--- config.mk ---
export PLATFORM = asap7
export DESIGN_NAME = cw_trig_capture
export DESIGN_NICKNAME = d
export VERILOG_FILES = /design/src/rtl/cw_trig_capture.sv
export SDC_FILE = /design/constraint.sdc
export NUM_CORES = 1
export LEC_CHECK = 0
export ABC_CLOCK_PERIOD_IN_PS = 530
export BUFFER_PORTS_ARGS = -buffer_cell BUFx2_ASAP7_75t_R
export CORE_MARGIN = 1.2
export CORE_UTILIZATION = 35
export CORNER = BC
export CTS_BUF_LIST = BUFx8_ASAP7_75t_R
export DETAILED_ROUTE_END_ITERATION = 10
export HOLD_SLACK_MARGIN = 3.0
export PLACE_DENSITY = 0.55
export REMOVE_ABC_BUFFERS = 1
export SETUP_SLACK_MARGIN = 20.0
export SLEW_MARGIN = 25
export SYNTH_ARGS = -nofsm -noshare
export SYNTH_HDL_FRONTEND = slang
export SYNTH_SLANG_ARGS = --single-unit
--- constraint.sdc ---
# times in ps, capacitances in fF
create_clock -name trig_clk -period 530 [get_ports trig_clk]
set_input_delay 53 -clock trig_clk [delete_from_list [all_inputs] [get_ports trig_clk]]
set_output_delay 53 -clock trig_clk [all_outputs]
set_load 1 [all_outputs]
--- src/rtl/cw_trig_capture.sv ---
// Trigger-and-capture engine for the on-chip signal watcher.
// Probe buses are registered twice (s1 = current, s2 = previous). Each bus is
// compared according to its own mode, the per-bus results are combined by
// AND or OR, and a small FSM streams samples into a circular sample RAM.
// The FSM keeps pc samples before the trigger and DEPTH-1-pc samples after it.
//
// Handshake: this block has no valid/ready pairs. arm and abort are single-cycle
// pulses sampled on trig_clk; abort wins over arm. A RAM write happens in every
// cycle where wt_en is high, at wt_addr with wt_data.
module cw_trig_capture #(
  parameter int BUS_NUM   = 2,
  parameter int BUS_WIDTH = 10,
  parameter int ADDR_W    = 10
) (
  input  logic                           trig_clk,
  input  logic                           jrstn,
  input  logic                           arm,
  input  logic                           abort,
  input  logic [BUS_NUM*BUS_WIDTH-1:0]   bus_din,
  input  logic [BUS_NUM*BUS_WIDTH-1:0]   cmp_val,
  input  logic [BUS_NUM*BUS_WIDTH-1:0]   cmp_mask,
  input  logic [BUS_NUM*3-1:0]           cmp_mode,
  input  logic                           comb_or,
  input  logic [ADDR_W-1:0]              pre_cnt,
  output logic                           wt_ce,
  output logic                           wt_en,
  output logic [ADDR_W-1:0]              wt_addr,
  output logic [BUS_NUM*BUS_WIDTH-1:0]   wt_data,
  output logic [ADDR_W-1:0]              trig_addr,
  output logic                           triggered,
  output logic                           busy,
  output logic                           done
);

  localparam int DW = BUS_NUM * BUS_WIDTH;
  localparam logic [ADDR_W-1:0] LAST = '1;   // DEPTH-1
  localparam logic [ADDR_W-1:0] ONE  = ADDR_W'(1);

  // State is kept in a named register so checkers can bind to it directly.
  typedef enum logic [2:0] {IDLE, PRE, WAIT, POST, DONE} state_t;
  state_t state;

  logic [DW-1:0]      s1;
  logic [DW-1:0]      s2;
  logic [ADDR_W-1:0]  addr;
  logic [ADDR_W-1:0]  post;
  logic               first_smp;   // s2 does not yet hold a sample from this capture
  logic [BUS_NUM-1:0] bus_hit;
  logic               trig_hit;
  logic               writing;

  // pre_cnt is ADDR_W bits wide, so it can never exceed DEPTH-1; the clamp
  // min(pre_cnt, DEPTH-1) is therefore the value itself.

  for (genvar k = 0; k < BUS_NUM; k++) begin : g_bus
    logic [BUS_WIDTH-1:0] cur;
    logic [BUS_WIDTH-1:0] prev;
    logic [BUS_WIDTH-1:0] val;
    logic [BUS_WIDTH-1:0] msk;
    logic                 eq_cur;
    logic                 eq_prev;
    logic                 chg;
    logic                 hit;

    assign cur     = s1[k*BUS_WIDTH +: BUS_WIDTH];
    assign prev    = s2[k*BUS_WIDTH +: BUS_WIDTH];
    assign val     = cmp_val[k*BUS_WIDTH +: BUS_WIDTH];
    assign msk     = cmp_mask[k*BUS_WIDTH +: BUS_WIDTH];
    assign eq_cur  = ((cur ^ val) & msk) == '0;
    assign eq_prev = ((prev ^ val) & msk) == '0;
    assign chg     = ((cur ^ prev) & msk) != '0;

    // Per-bus match; history-based modes are suppressed until a previous sample exists.
    always_comb begin
      hit = 1'b0;
      case (cmp_mode[k*3 +: 3])
        3'd0:    hit = eq_cur;
        3'd1:    hit = !eq_cur;
        3'd2:    hit = !first_smp && eq_cur && !eq_prev;
        3'd3:    hit = !first_smp && chg;
        3'd4:    hit = !comb_or;
        default: hit = 1'b0;
      endcase
    end

    assign bus_hit[k] = hit;
  end

  assign trig_hit = comb_or ? (|bus_hit) : (&bus_hit);
  assign writing  = (state == PRE) || (state == WAIT) || (state == POST);

  // Probe pipeline, RAM write port and capture FSM.
  always_ff @(posedge trig_clk or negedge jrstn) begin
    if (!jrstn) begin
      state     <= IDLE;
      s1        <= '0;
      s2        <= '0;
      addr      <= '0;
      post      <= '0;
      first_smp <= 1'b0;
      wt_ce     <= 1'b0;
      wt_en     <= 1'b0;
      wt_addr   <= '0;
      wt_data   <= '0;
      trig_addr <= '0;
      triggered <= 1'b0;
      busy      <= 1'b0;
      done      <= 1'b0;
    end else begin
      s1    <= bus_din;
      s2    <= s1;
      wt_ce <= 1'b0;
      wt_en <= 1'b0;

      if (abort) begin
        state     <= IDLE;
        busy      <= 1'b0;
        triggered <= 1'b0;
        done      <= 1'b0;
      end else begin
        if (writing) begin
          wt_ce     <= 1'b1;
          wt_en     <= 1'b1;
          wt_addr   <= addr;
          wt_data   <= s1;
          addr      <= addr + ONE;
          first_smp <= 1'b0;
        end

        case (state)
          IDLE, DONE: begin
            if (arm) begin
              addr      <= '0;
              triggered <= 1'b0;
              done      <= 1'b0;
              busy      <= 1'b1;
              first_smp <= 1'b1;
              state     <= (pre_cnt != '0) ? PRE : WAIT;
            end
          end
          PRE: begin
            if (addr == pre_cnt - ONE) state <= WAIT;
          end
          WAIT: begin
            if (trig_hit) begin
              trig_addr <= addr;
              triggered <= 1'b1;
              post      <= LAST - pre_cnt;
              if (pre_cnt == LAST) begin
                state <= DONE;
                busy  <= 1'b0;
                done  <= 1'b1;
              end else begin
                state <= POST;
              end
            end
          end
          POST: begin
            post <= post - ONE;
            if (post == ONE) begin
              state <= DONE;
              busy  <= 1'b0;
              done  <= 1'b1;
            end
          end
          default: state <= IDLE;
        endcase
      end
    end
  end

endmodule

==> results of run 1 <==
[cells by family (layout without fill, tap and decap cells)]
group / count (synthesis) / in the layout / share of synthesized area (%)
other: 1 / 108 / 0.0476
XOR/XNOR: 69 / 69 / 12.1
flip-flops: 108 / 108 / 44.6
AND/OR/NAND/NOR: 143 / 143 / 14.5
AO/OA/AOI/OAI: 161 / 161 / 22.2
buffers and inverters: 116 / 234 / 6.55
[Yosys cell counts, types with 2 or more instances]
master       count
XOR2x2          26
BUFx6f           2
OR5x1            2
AO21x1          22
NAND2x1         48
OA31x2           3
OA211x2         11
BUFx2           23
OR2x2            6
AND4x1          10
OR4x1           10
AO32x1           8
AO222x2          4
AND3x1          25
OR3x1           21
AOI21x1          9
OAI21x1         17
OA21x2          35
NOR2x1           8
NAND3x1          3
INVx1           90
AO31x2          10
AOI22x1         14
XNOR2x2         42
DFFASRHQNx1    108
AO22x1          19
AO221x1          4
AND2x2           7
[cell usage in the layout, fill, tap and decap left out, types with 8 or more instances in the layout]
master,Yosys,layout
OA211x2,11,11
AND4x1,10,10
AOI22x1,14,14
BUFx2,23,125
XNOR2x2,42,42
NOR2x1,8,8
INVx1,90,90
BUFx8,0,9
OA21x2,35,35
TIEHIx1,1,108
AO22x1,19,19
AO31x2,10,10
AND3x1,25,25
AO32x1,8,8
OR4x1,10,10
NAND2x1,48,48
XOR2x2,26,26
OAI21x1,17,17
OR3x1,21,21
AO21x1,22,22
AOI21x1,9,9
DFFASRHQNx1,108,108
[routing by layer]
| layer | up-vias | routed length [µm] |
|---|---|---|
| M7 | - | 0 |
| M6 | 0 | 0 |
| M5 | 0 | 86 |
| M4 | 74 | 169 |
| M3 | 309 | 874 |
| M2 | 3499 | 818 |
| M1 | 2371 | - |
[critical path, stage by stage (launching register included)]
cell,delay (ps)
DFFASRHQNx1,54
XNOR2x2,28
AO22x1,21
OR4x1,32
OAI21x1,15
NAND3x1,15
AO21x1,50
AO21x1,61
NAND2x1,22
[worst min-delay path by stage]
stage	slack [ps]	end	depth (start not counted)
detailed placement	39	trig_addr[1]	1
global route	3	s1[5]	1
floorplan	36	addr[0]	0
global placement	38	trig_addr[3]	1
finish	5	s1[11]	1
CTS	3	s1[13]	1
[sequential cells by signal, indices dropped and copies added, names as in the netlist]
name and flops:
addr 10, busy 1, done 1, first_smp 1
post 10, s1 20, s2 20, state 3
trig_addr 10, triggered 1, wt_addr 10, wt_data 20
wt_en 1
[power by group]
group          switching, µW  internal [µW]  total, µW
registers               72.3            408        480
clock network            110           83.6        194
logic                    264            280        545
[metrics by stage]
step | cells | utilization [%] | hold slack (ps) | power (µW) | area (µm²)
2_1_floorplan | 679 | - | 36.1 | 889 | 94.5
3_3_place_gp | 924 | 41.7 | 38.5 | 1030 | 107
3_5_place_dp | 924 | 41.7 | 38.9 | 1030 | 107
4_1_cts | 939 | 42.6 | 3.18 | 1230 | 110
5_1_grt | 941 | 42.8 | 3.09 | 1270 | 110
6_report | 941 | 42.8 | 5.12 | 1220 | 110
[cell type report]
class	count	area (µm²)
fillers	1328	147
inverters	90	3.95
clock inverters	6	0.685
flip-flops and latches	108	40.9
clock buffers	9	1.57
multi-input cells	373	44.9
well taps	118	3.44
repair buffers	129	9.99
tie cells	108	4.72
==> impl_metrics.env, run 1 <==
export IMPL_postRouteAntennaNets=0
export IMPL_finalClockSkew_ps=5.01
export IMPL_layout_drive_gt1_share_pct=35.7
export IMPL_cts_tree="built"
export IMPL_fin_nets=900
export IMPL_ctsHoldBuffers=0
export IMPL_hold_violations=0
export IMPL_grt_pass1_vias=5752
export IMPL_drcViolationCount=0
export IMPL_cts_buffers=9
export IMPL_cts_setup_buffers=0
export IMPL_worstSetupPathType="reg -> reg"
export IMPL_critical_path_startpoint="s1[13]"
export IMPL_hold_class="in -> reg"
export IMPL_ys_seq_area_share_pct=44.6
export IMPL_grt_usage_pct=6.82
export IMPL_setup_viol=0
export IMPL_io_pins=126
export IMPL_coreArea_um2=257
export IMPL_leakage_uw=0.0543
export IMPL_critPathCapture="triggered"
export IMPL_yosys_area_top_type="DFFASRHQNx1"
export IMPL_cts_buffer_depth=2
export IMPL_ys_async_sr_fraction_pct=100
export IMPL_hp_start="bus_din[11]"
export IMPL_port_buffer_count=125
export IMPL_area_delta_synth_final_pct=19.9
export IMPL_synth_top_area_share_pct=44.6
export IMPL_yosys_cell_types_count=39
export IMPL_cap_violations=0
export IMPL_max_freq_mhz=3100
export IMPL_vias_per_cell=6.65
export IMPL_routabilityCongestion=0.544
export IMPL_postRouteWirelength_um=1950
export IMPL_clk_latency_ps=45
export IMPL_dieArea_um2=346
export IMPL_cts_root_buffer="BUFx8"
export IMPL_clk_pin_slew_ps=18
export IMPL_m3_usage_pct=12.4
export IMPL_crit_fanout=12
export IMPL_finalSetupTns_ps=0
export IMPL_clkSinkCount=108
export IMPL_r2r_cells=8
export IMPL_synth_area_leaders="DFFASRHQNx1 45%, XNOR2x2 7.3%, NAND2x1 4.6%"
export IMPL_rr_startpoint="s1[13]"
export IMPL_post_drt_wl_per_cell_um=2.07
export IMPL_ys_ff_latch=108
export IMPL_post_place_ws_ps=199
export IMPL_first_pass_iters=4
export IMPL_r2r_slack_ps=207
export IMPL_rsz0062_at_grt="false"
export IMPL_die_h_um=18.6
export IMPL_powerDensity_nw_per_um2=11100
export IMPL_syn_avg_cell_area_um2=0.154
export IMPL_reg2reg_to="triggered"
export IMPL_min_period_ps=323
export IMPL_vias=6253
export IMPL_synthesis_area_um2=91.9
export IMPL_die_w_um=18.6
export IMPL_ctsHtreeMaxLevel=3
export IMPL_grt_max_degree=85
export IMPL_arrival_ps=351
export IMPL_cp_end_kind="flip-flop"
export IMPL_cts_repair_resized=0
export IMPL_run_status="completed"
export IMPL_setup_slack_ps=207
export IMPL_grt_ovfl_total=0
export IMPL_slew_headroom_pct=48.3
export IMPL_dp_hpwl_um=1480
export IMPL_m4_usage_pct=2.78
export IMPL_worst_setup_path_start_kind="flip-flop"
export IMPL_use_m2_pct=16.4
export IMPL_cp_required_ps=558
export IMPL_vdd_ir_drop_max_uv=3540
export IMPL_max_slew_worst_pin_slew_ps=165
export IMPL_fin_crit_sh_pct=60.9
export IMPL_drtIter0Drc=147
export IMPL_grt_pass1_wl_um=3010
export IMPL_start_util_pct=35.7
export IMPL_syn_inst=598
export IMPL_drv_slew=0
export IMPL_num_antenna_cells=0
export IMPL_busiest_layer="M2"
export IMPL_ys_flop_type="DFFASRHQNx1"
export IMPL_placementRows=59
export IMPL_ys_warn_count=1
Power figures use the tool's default switching activity.
==> inputs of run 2 (changes only) <==
- ABC_AREA: not set -> 1
- ABC_CLOCK_PERIOD_IN_PS: 530 -> 320
- PLACE_DENSITY: 0.55 -> 0.54
- clock period: 530 -> 320 ps (I/O delays scaled with it)
==> run 2 against run 1 <==
  * Non-clock buffer count rose by 49
  * Area after synthesis rose by 17%
  * Worst setup slack got worse by 160 ps
  * Total power rose by 53%
  * Clock skew fell by 0.86 ps
  * Largest power group unchanged
  * Sequential power rose by 34%
  * Core utilization rose by 0.27 points
  * Count of clock-buffer cells in the layout rose by 1
  * Final cell count rose by 33%
  * Highest routed layer unchanged
  * Maximum frequency rose by 17%
  * First-iteration DRC count fell by 16%
==> impl_metrics.env, run 2 <==
export IMPL_ys_ff_latch=108
export IMPL_cp_end_kind="flip-flop"
export IMPL_dp_hpwl_um=1860
export IMPL_drv_slew=0
export IMPL_r2r_slack_ps=44
export IMPL_finalClockSkew_ps=4.15
export IMPL_syn_inst=842
export IMPL_area_delta_synth_final_pct=20.7
export IMPL_cts_tree="built"
export IMPL_ys_async_sr_fraction_pct=100
export IMPL_fin_nets=1197
export IMPL_top_regs="s1 x20, s2 x20, wt_data x20"
export IMPL_clk_pin_slew_ps=18
export IMPL_vias=7743
export IMPL_port_buffer_count=125
export IMPL_grt_pass1_wl_um=3690
export IMPL_rsz0062_at_grt="false"
export IMPL_run_status="completed"
export IMPL_final_cell_mix="166 x BUFx2, 152 x INVx1, 108 x DFFASRHQNx1, 108 x TIEHIx1, 100 x NOR2x1"
export IMPL_ys_warn_count=1
export IMPL_die_w_um=19.9
export IMPL_die_h_um=19.9
export IMPL_coreArea_um2=301
export IMPL_cts_root_buffer="BUFx8"
export IMPL_num_antenna_cells=0
export IMPL_yosys_area_top_type="DFFASRHQNx1"
export IMPL_placementRows=64
export IMPL_final_common_cell="BUFx2"
export IMPL_grt_ovfl_total=0
export IMPL_worst_setup_path_start_kind="flip-flop"
export IMPL_synth_top_area_share_pct=38.0
export IMPL_p_sw_uw=779
export IMPL_vdd_ir_drop_max_uv=5040
export IMPL_max_slew_worst_pin_slew_ps=175
export IMPL_post_drt_wl_per_cell_um=1.90
export IMPL_worstSetupPathType="reg -> reg"
export IMPL_fin_crit_sh_pct=86.3
export IMPL_io_pins=126
export IMPL_ys_seq_area_share_pct=38.0
export IMPL_routabilityCongestion=0.551
export IMPL_vias_per_cell=6.20
export IMPL_ctsHtreeMaxLevel=3
export IMPL_wl_m4_um=181
export IMPL_p_sw_share_pct=41.8
export IMPL_drcViolationCount=0
export IMPL_first_pass_iters=4
export IMPL_p_clk_share_pct=18.6
export IMPL_ys_flop_type="DFFASRHQNx1"
export IMPL_grt_max_degree=57
export IMPL_postRouteAntennaNets=0
export IMPL_p_seq_share_pct=34.7
export IMPL_cts_setup_buffers=0
export IMPL_postRouteWirelength_um=2380
export IMPL_cap_violations=0
export IMPL_min_period_ps=276
export IMPL_cp_required_ps=350
export IMPL_slew_headroom_pct=45.2
export IMPL_cts_buffers=9
export IMPL_comb_power_share_pct=46.7
export IMPL_leakage_uw=0.0662
export IMPL_crit_fanout=10
export IMPL_dieArea_um2=397
export IMPL_fin_util_pct=43.1
export IMPL_netlist_top_cells_count="152 x INVx1, 108 x DFFASRHQNx1, 100 x NOR2x1"
export IMPL_clkSinkCount=108
export IMPL_m3_length_um=1110
export IMPL_finalSetupTns_ps=0
export IMPL_setup_viol=0
export IMPL_syn_avg_cell_area_um2=0.128
export IMPL_layout_drive_gt1_share_pct=28.2
export IMPL_synth_area_leaders="DFFASRHQNx1 38%, OAI21x1 9.1%, NOR2x1 8.1%"
export IMPL_drtIter0Drc=123
export IMPL_cts_buffer_depth=2
export IMPL_grt_pass1_vias=7391
export IMPL_grt_usage_pct=7.45
export IMPL_powerDensity_nw_per_um2=14300
export IMPL_p_int_uw=1080
export IMPL_hold_violations=0
export IMPL_timing_hold_ws_ps=7.34
export IMPL_wl_m2_um=983
export IMPL_arrival_ps=306
export IMPL_max_freq_mhz=3620
export IMPL_clk_latency_ps=45
export IMPL_synthMostInstantiatedCell="INVx1"
export IMPL_start_util_pct=35.7
export IMPL_yosys_cell_types_count=36
export IMPL_synthesis_area_um2=108
export IMPL_hold_class="in -> reg"
==> run 2: path summary, 6_finish.rpt <==
kind,end,from,cells past startpoint
min in group asynchronous,wt_data[5],jrstn,2
setup reg to reg,post[1],s1[17],14
max in group asynchronous,state[0],jrstn,3
hold reg to reg,trig_addr[7],addr[7],1
setup / recovery,post[1],s1[17],14
hold / removal,s1[13],bus_din[13],3
==> run 2: cell type report <==
type                    count  area, µm²
flip-flops and latches    108       40.9
inverters                 167       7.57
multi-input cells         544       57.2
tie cells                 108       4.72
clock buffers              10       1.75
repair buffers            178       13.3
fillers                  1659        171
well taps                 128       3.73
clock inverters             6      0.744
==> run 2: timing repair <==
action | in CTS | in global routing
hold buffers | 41 | 0
endpoints found under the hold margin | 32 | 0
gates resized for setup | 0 | 0
==> run 2: stage by stage <==
step,worst slack (ps),area [µm²],cells,power [µW]
after floorplan,-8.76,110,927,1290
after global placement,45.4,124,1192,1520
after detailed placement,45.0,124,1192,1530
after CTS,41.6,130,1249,1880
after global routing,30.9,130,1249,1950
final,44.0,130,1249,1860
==> run 2: power groups by stage <==
stage                     Combinational, µW  Sequential [µW]  Clock [µW]
after floorplan                         649              645           0
after global placement                  867              656           0
after detailed placement                869              656           0
after CTS                               882              646         353
after global routing                    922              653         370
final                                   870              645         347
==> run 2: per-layer routing <==
metal | vias up | track usage [%] | part of all wire, %
M7 | - | 0 | 0
M6 | 0 | 0 | 0
M1 | 3073 | - | -
M2 | 4265 | 17.3 | 41
M5 | 0 | 2.61 | 4.3
M4 | 83 | 1.90 | 7.6
M3 | 322 | 14.6 | 47
==> run 2: cells by family after synthesis <==
group	share of synthesized area, %
and+or+nand+nor	29.0
AOI/OAI and AO/OA	19.2
xor gates and xnor gates	4.93
buffers and inverters	8.75
other	0.0406
DFF	38.0
==> run 2: critical path, cell delays in order (launching register included) <==
cell and delay, ps:
DFFASRHQNx1 56, INVx2 13, NAND2x1 7, AO21x1 17, NAND2x1 15, INVx1 9
NAND2x1 14, NOR2x1 15, INVx1 10, OAI21x1 9, NOR3x1 10, NAND2x1 11
AOI21x1 41, OAI21x1 18, NAND2x2 9
==> inputs of run 3 (changes only) <==
- RECOVER_POWER: not set -> 50
==> run 3 against run 2 <==
  * Clock power is essentially flat
  * Count of clock-buffer cells in the layout is the same
  * Hold slack is essentially flat
  * Maximum frequency shrank 1.3%
  * Design area shrank 0.17%
  * Worst setup slack lost 3.7 ps
  * Largest power group unchanged
==> impl_metrics.env, run 3 (synthesis results as in run 2) <==
export IMPL_setup_viol=0
export IMPL_cts_setup_buffers=0
export IMPL_drtIter0Drc=123
export IMPL_vias_per_cell=6.20
export IMPL_final_cell_mix="168 x BUFx2, 161 x INVx1, 108 x DFFASRHQNx1, 108 x TIEHIx1, 100 x NOR2x1"
export IMPL_stdcell_area_um2=130
export IMPL_num_antenna_cells=0
export IMPL_cap_violations=0
export IMPL_routabilityCongestion=0.551
export IMPL_vdd_ir_drop_max_uv=5040
export IMPL_slowest_stage="DFFASRHQNx1"
export IMPL_clk_pin_slew_ps=18
export IMPL_dpl_cell_count=1192
export IMPL_grt_pass1_wl_um=3690
export IMPL_leakage_uw=0.0659
export IMPL_post_place_ws_ps=45.0
export IMPL_powerDensity_nw_per_um2=14300
export IMPL_setup_slack_ps=40.3
export IMPL_dieArea_um2=397
export IMPL_io_pins=126
export IMPL_power_uw=1860
export IMPL_worst_setup_path_start_kind="flip-flop"
export IMPL_cts_root_buffer="BUFx8"
export IMPL_start_util_pct=35.7
export IMPL_cts_buffer_depth=2
export IMPL_first_pass_iters=4
export IMPL_hold_class="in -> reg"
export IMPL_grt_max_degree=57
export IMPL_placementRows=64
export IMPL_area_delta_synth_final_pct=20.5
export IMPL_ctsHtreeMaxLevel=3
export IMPL_top_regs="s1 x20, s2 x20, wt_data x20"
export IMPL_postRouteWirelength_um=2380
export IMPL_min_period_ps=280
export IMPL_cp_end_kind="flip-flop"
export IMPL_cts_tree="built"
export IMPL_run_status="completed"
export IMPL_vias=7743
export IMPL_crit_fanout=10
export IMPL_final_common_cell="BUFx2"
export IMPL_clk_latency_ps=45
export IMPL_grt_ovfl_total=0
export IMPL_post_drt_wl_per_cell_um=1.90
export IMPL_rsz0062_at_grt="false"
export IMPL_drcViolationCount=0
export IMPL_slew_headroom_pct=20.0
export IMPL_critical_path_max_stage_delay_ps=54
export IMPL_fin_crit_sh_pct=87.4
export IMPL_drv_slew=0
export IMPL_layout_drive_gt1_share_pct=27.4
export IMPL_cp_common_cell="NAND2x1"
export IMPL_cp_required_ps=350
export IMPL_hold_violations=0
export IMPL_arrival_ps=310
export IMPL_grt_usage_pct=7.45
export IMPL_dp_hpwl_um=1860
export IMPL_worstSetupPathType="reg -> reg"
export IMPL_die_w_um=19.9
export IMPL_max_slew_worst_pin_slew_ps=256
export IMPL_placed_area_um2=124
export IMPL_grt_pass1_vias=7391
export IMPL_max_freq_mhz=3580
export IMPL_finalClockSkew_ps=4.15
export IMPL_clkSinkCount=108
export IMPL_cts_buffers=9
export IMPL_die_h_um=19.9
export IMPL_postRouteAntennaNets=0
export IMPL_coreArea_um2=301
export IMPL_final_cells=1249
export IMPL_path_cells="INVx1 -> NAND2x1 -> AO21x1 -> NAND2x1 -> INVx1 -> NAND2x1 -> NOR2x1 -> INVx1 -> OAI21x1 -> NOR3x1 -> NAND2x1 -> AOI21x1 -> OAI21x1 -> NAND2x2"
export IMPL_fin_nets=1197
export IMPL_port_buffer_count=125
[run 3: cell count changes in the layout (fill, tap and decap cells not counted)]
cell | before | now
INVx1 | 152 | 161
BUFx2 | 166 | 168
BUFx6f | 2 | 1
BUFx3 | 10 | 9
INVx2 | 12 | 3
[run 3: timing repair]
action,CTS,global route
resized for setup,0,0
hold endpoints to repair,32,0
hold buffers,41,0
[run 3: area by class of cell]
type                    instances  area [µm²]
fillers                      1667         172
clock inverters                 6       0.744
multi-input cells             544        57.2
well taps                     128        3.73
inverters                     167        7.44
repair buffers                178        13.2
flip-flops and latches        108        40.9
clock buffers                  10        1.75
tie cells                     108        4.72
[run 3: worst max-delay path: cells and delay by family, from the launching register on]
kind	cells	cell delay, ps
compound gates	4	85
simple gates	7	81
flops	1	54
buf+inv	3	37
[run 3: power breakdown]
part	internal, µW	total (µW)	switching [µW]	leakage, µW
clock	155	347	192	0.00193
combinational	365	869	504	0.0519
sequential	563	645	82.3	0.0121
[run 3: final timing paths]
kind | from | to | slack [ps] | depth (start not counted)
max | s1[17] | post[1] | 40 | 14
min | bus_din[13] | s1[13] | 7 | 3
max in group asynchronous | jrstn | state[0] | 170 | 3
min reg2reg | addr[7] | trig_addr[7] | 38 | 1
max reg2reg | s1[17] | post[1] | 40 | 14
min in group asynchronous | jrstn | wt_data[5] | 9 | 2
[run 3: per-stage QoR]
| stage | util, % | setup TNS, ps | hold slack [ps] |
|---|---|---|---|
| 6_report | 43.0 | 0 | 7.34 |
| 5_1_grt | 43.0 | 0 | 5.14 |
| 4_1_cts | 43.1 | 0 | 5.41 |
| 3_5_place_dp | 41.3 | 0 | 33.1 |
| 3_3_place_gp | 41.3 | 0 | 33.1 |
| 2_1_floorplan | - | -17.5 | 15.1 |
[run 3: routing by layer]
metal  track usage, %  wire length [µm]
M7                  0                 0
M6                  0                 0
M5               2.61               103
M4               1.90               181
M3               14.6              1110
M2               17.3               983
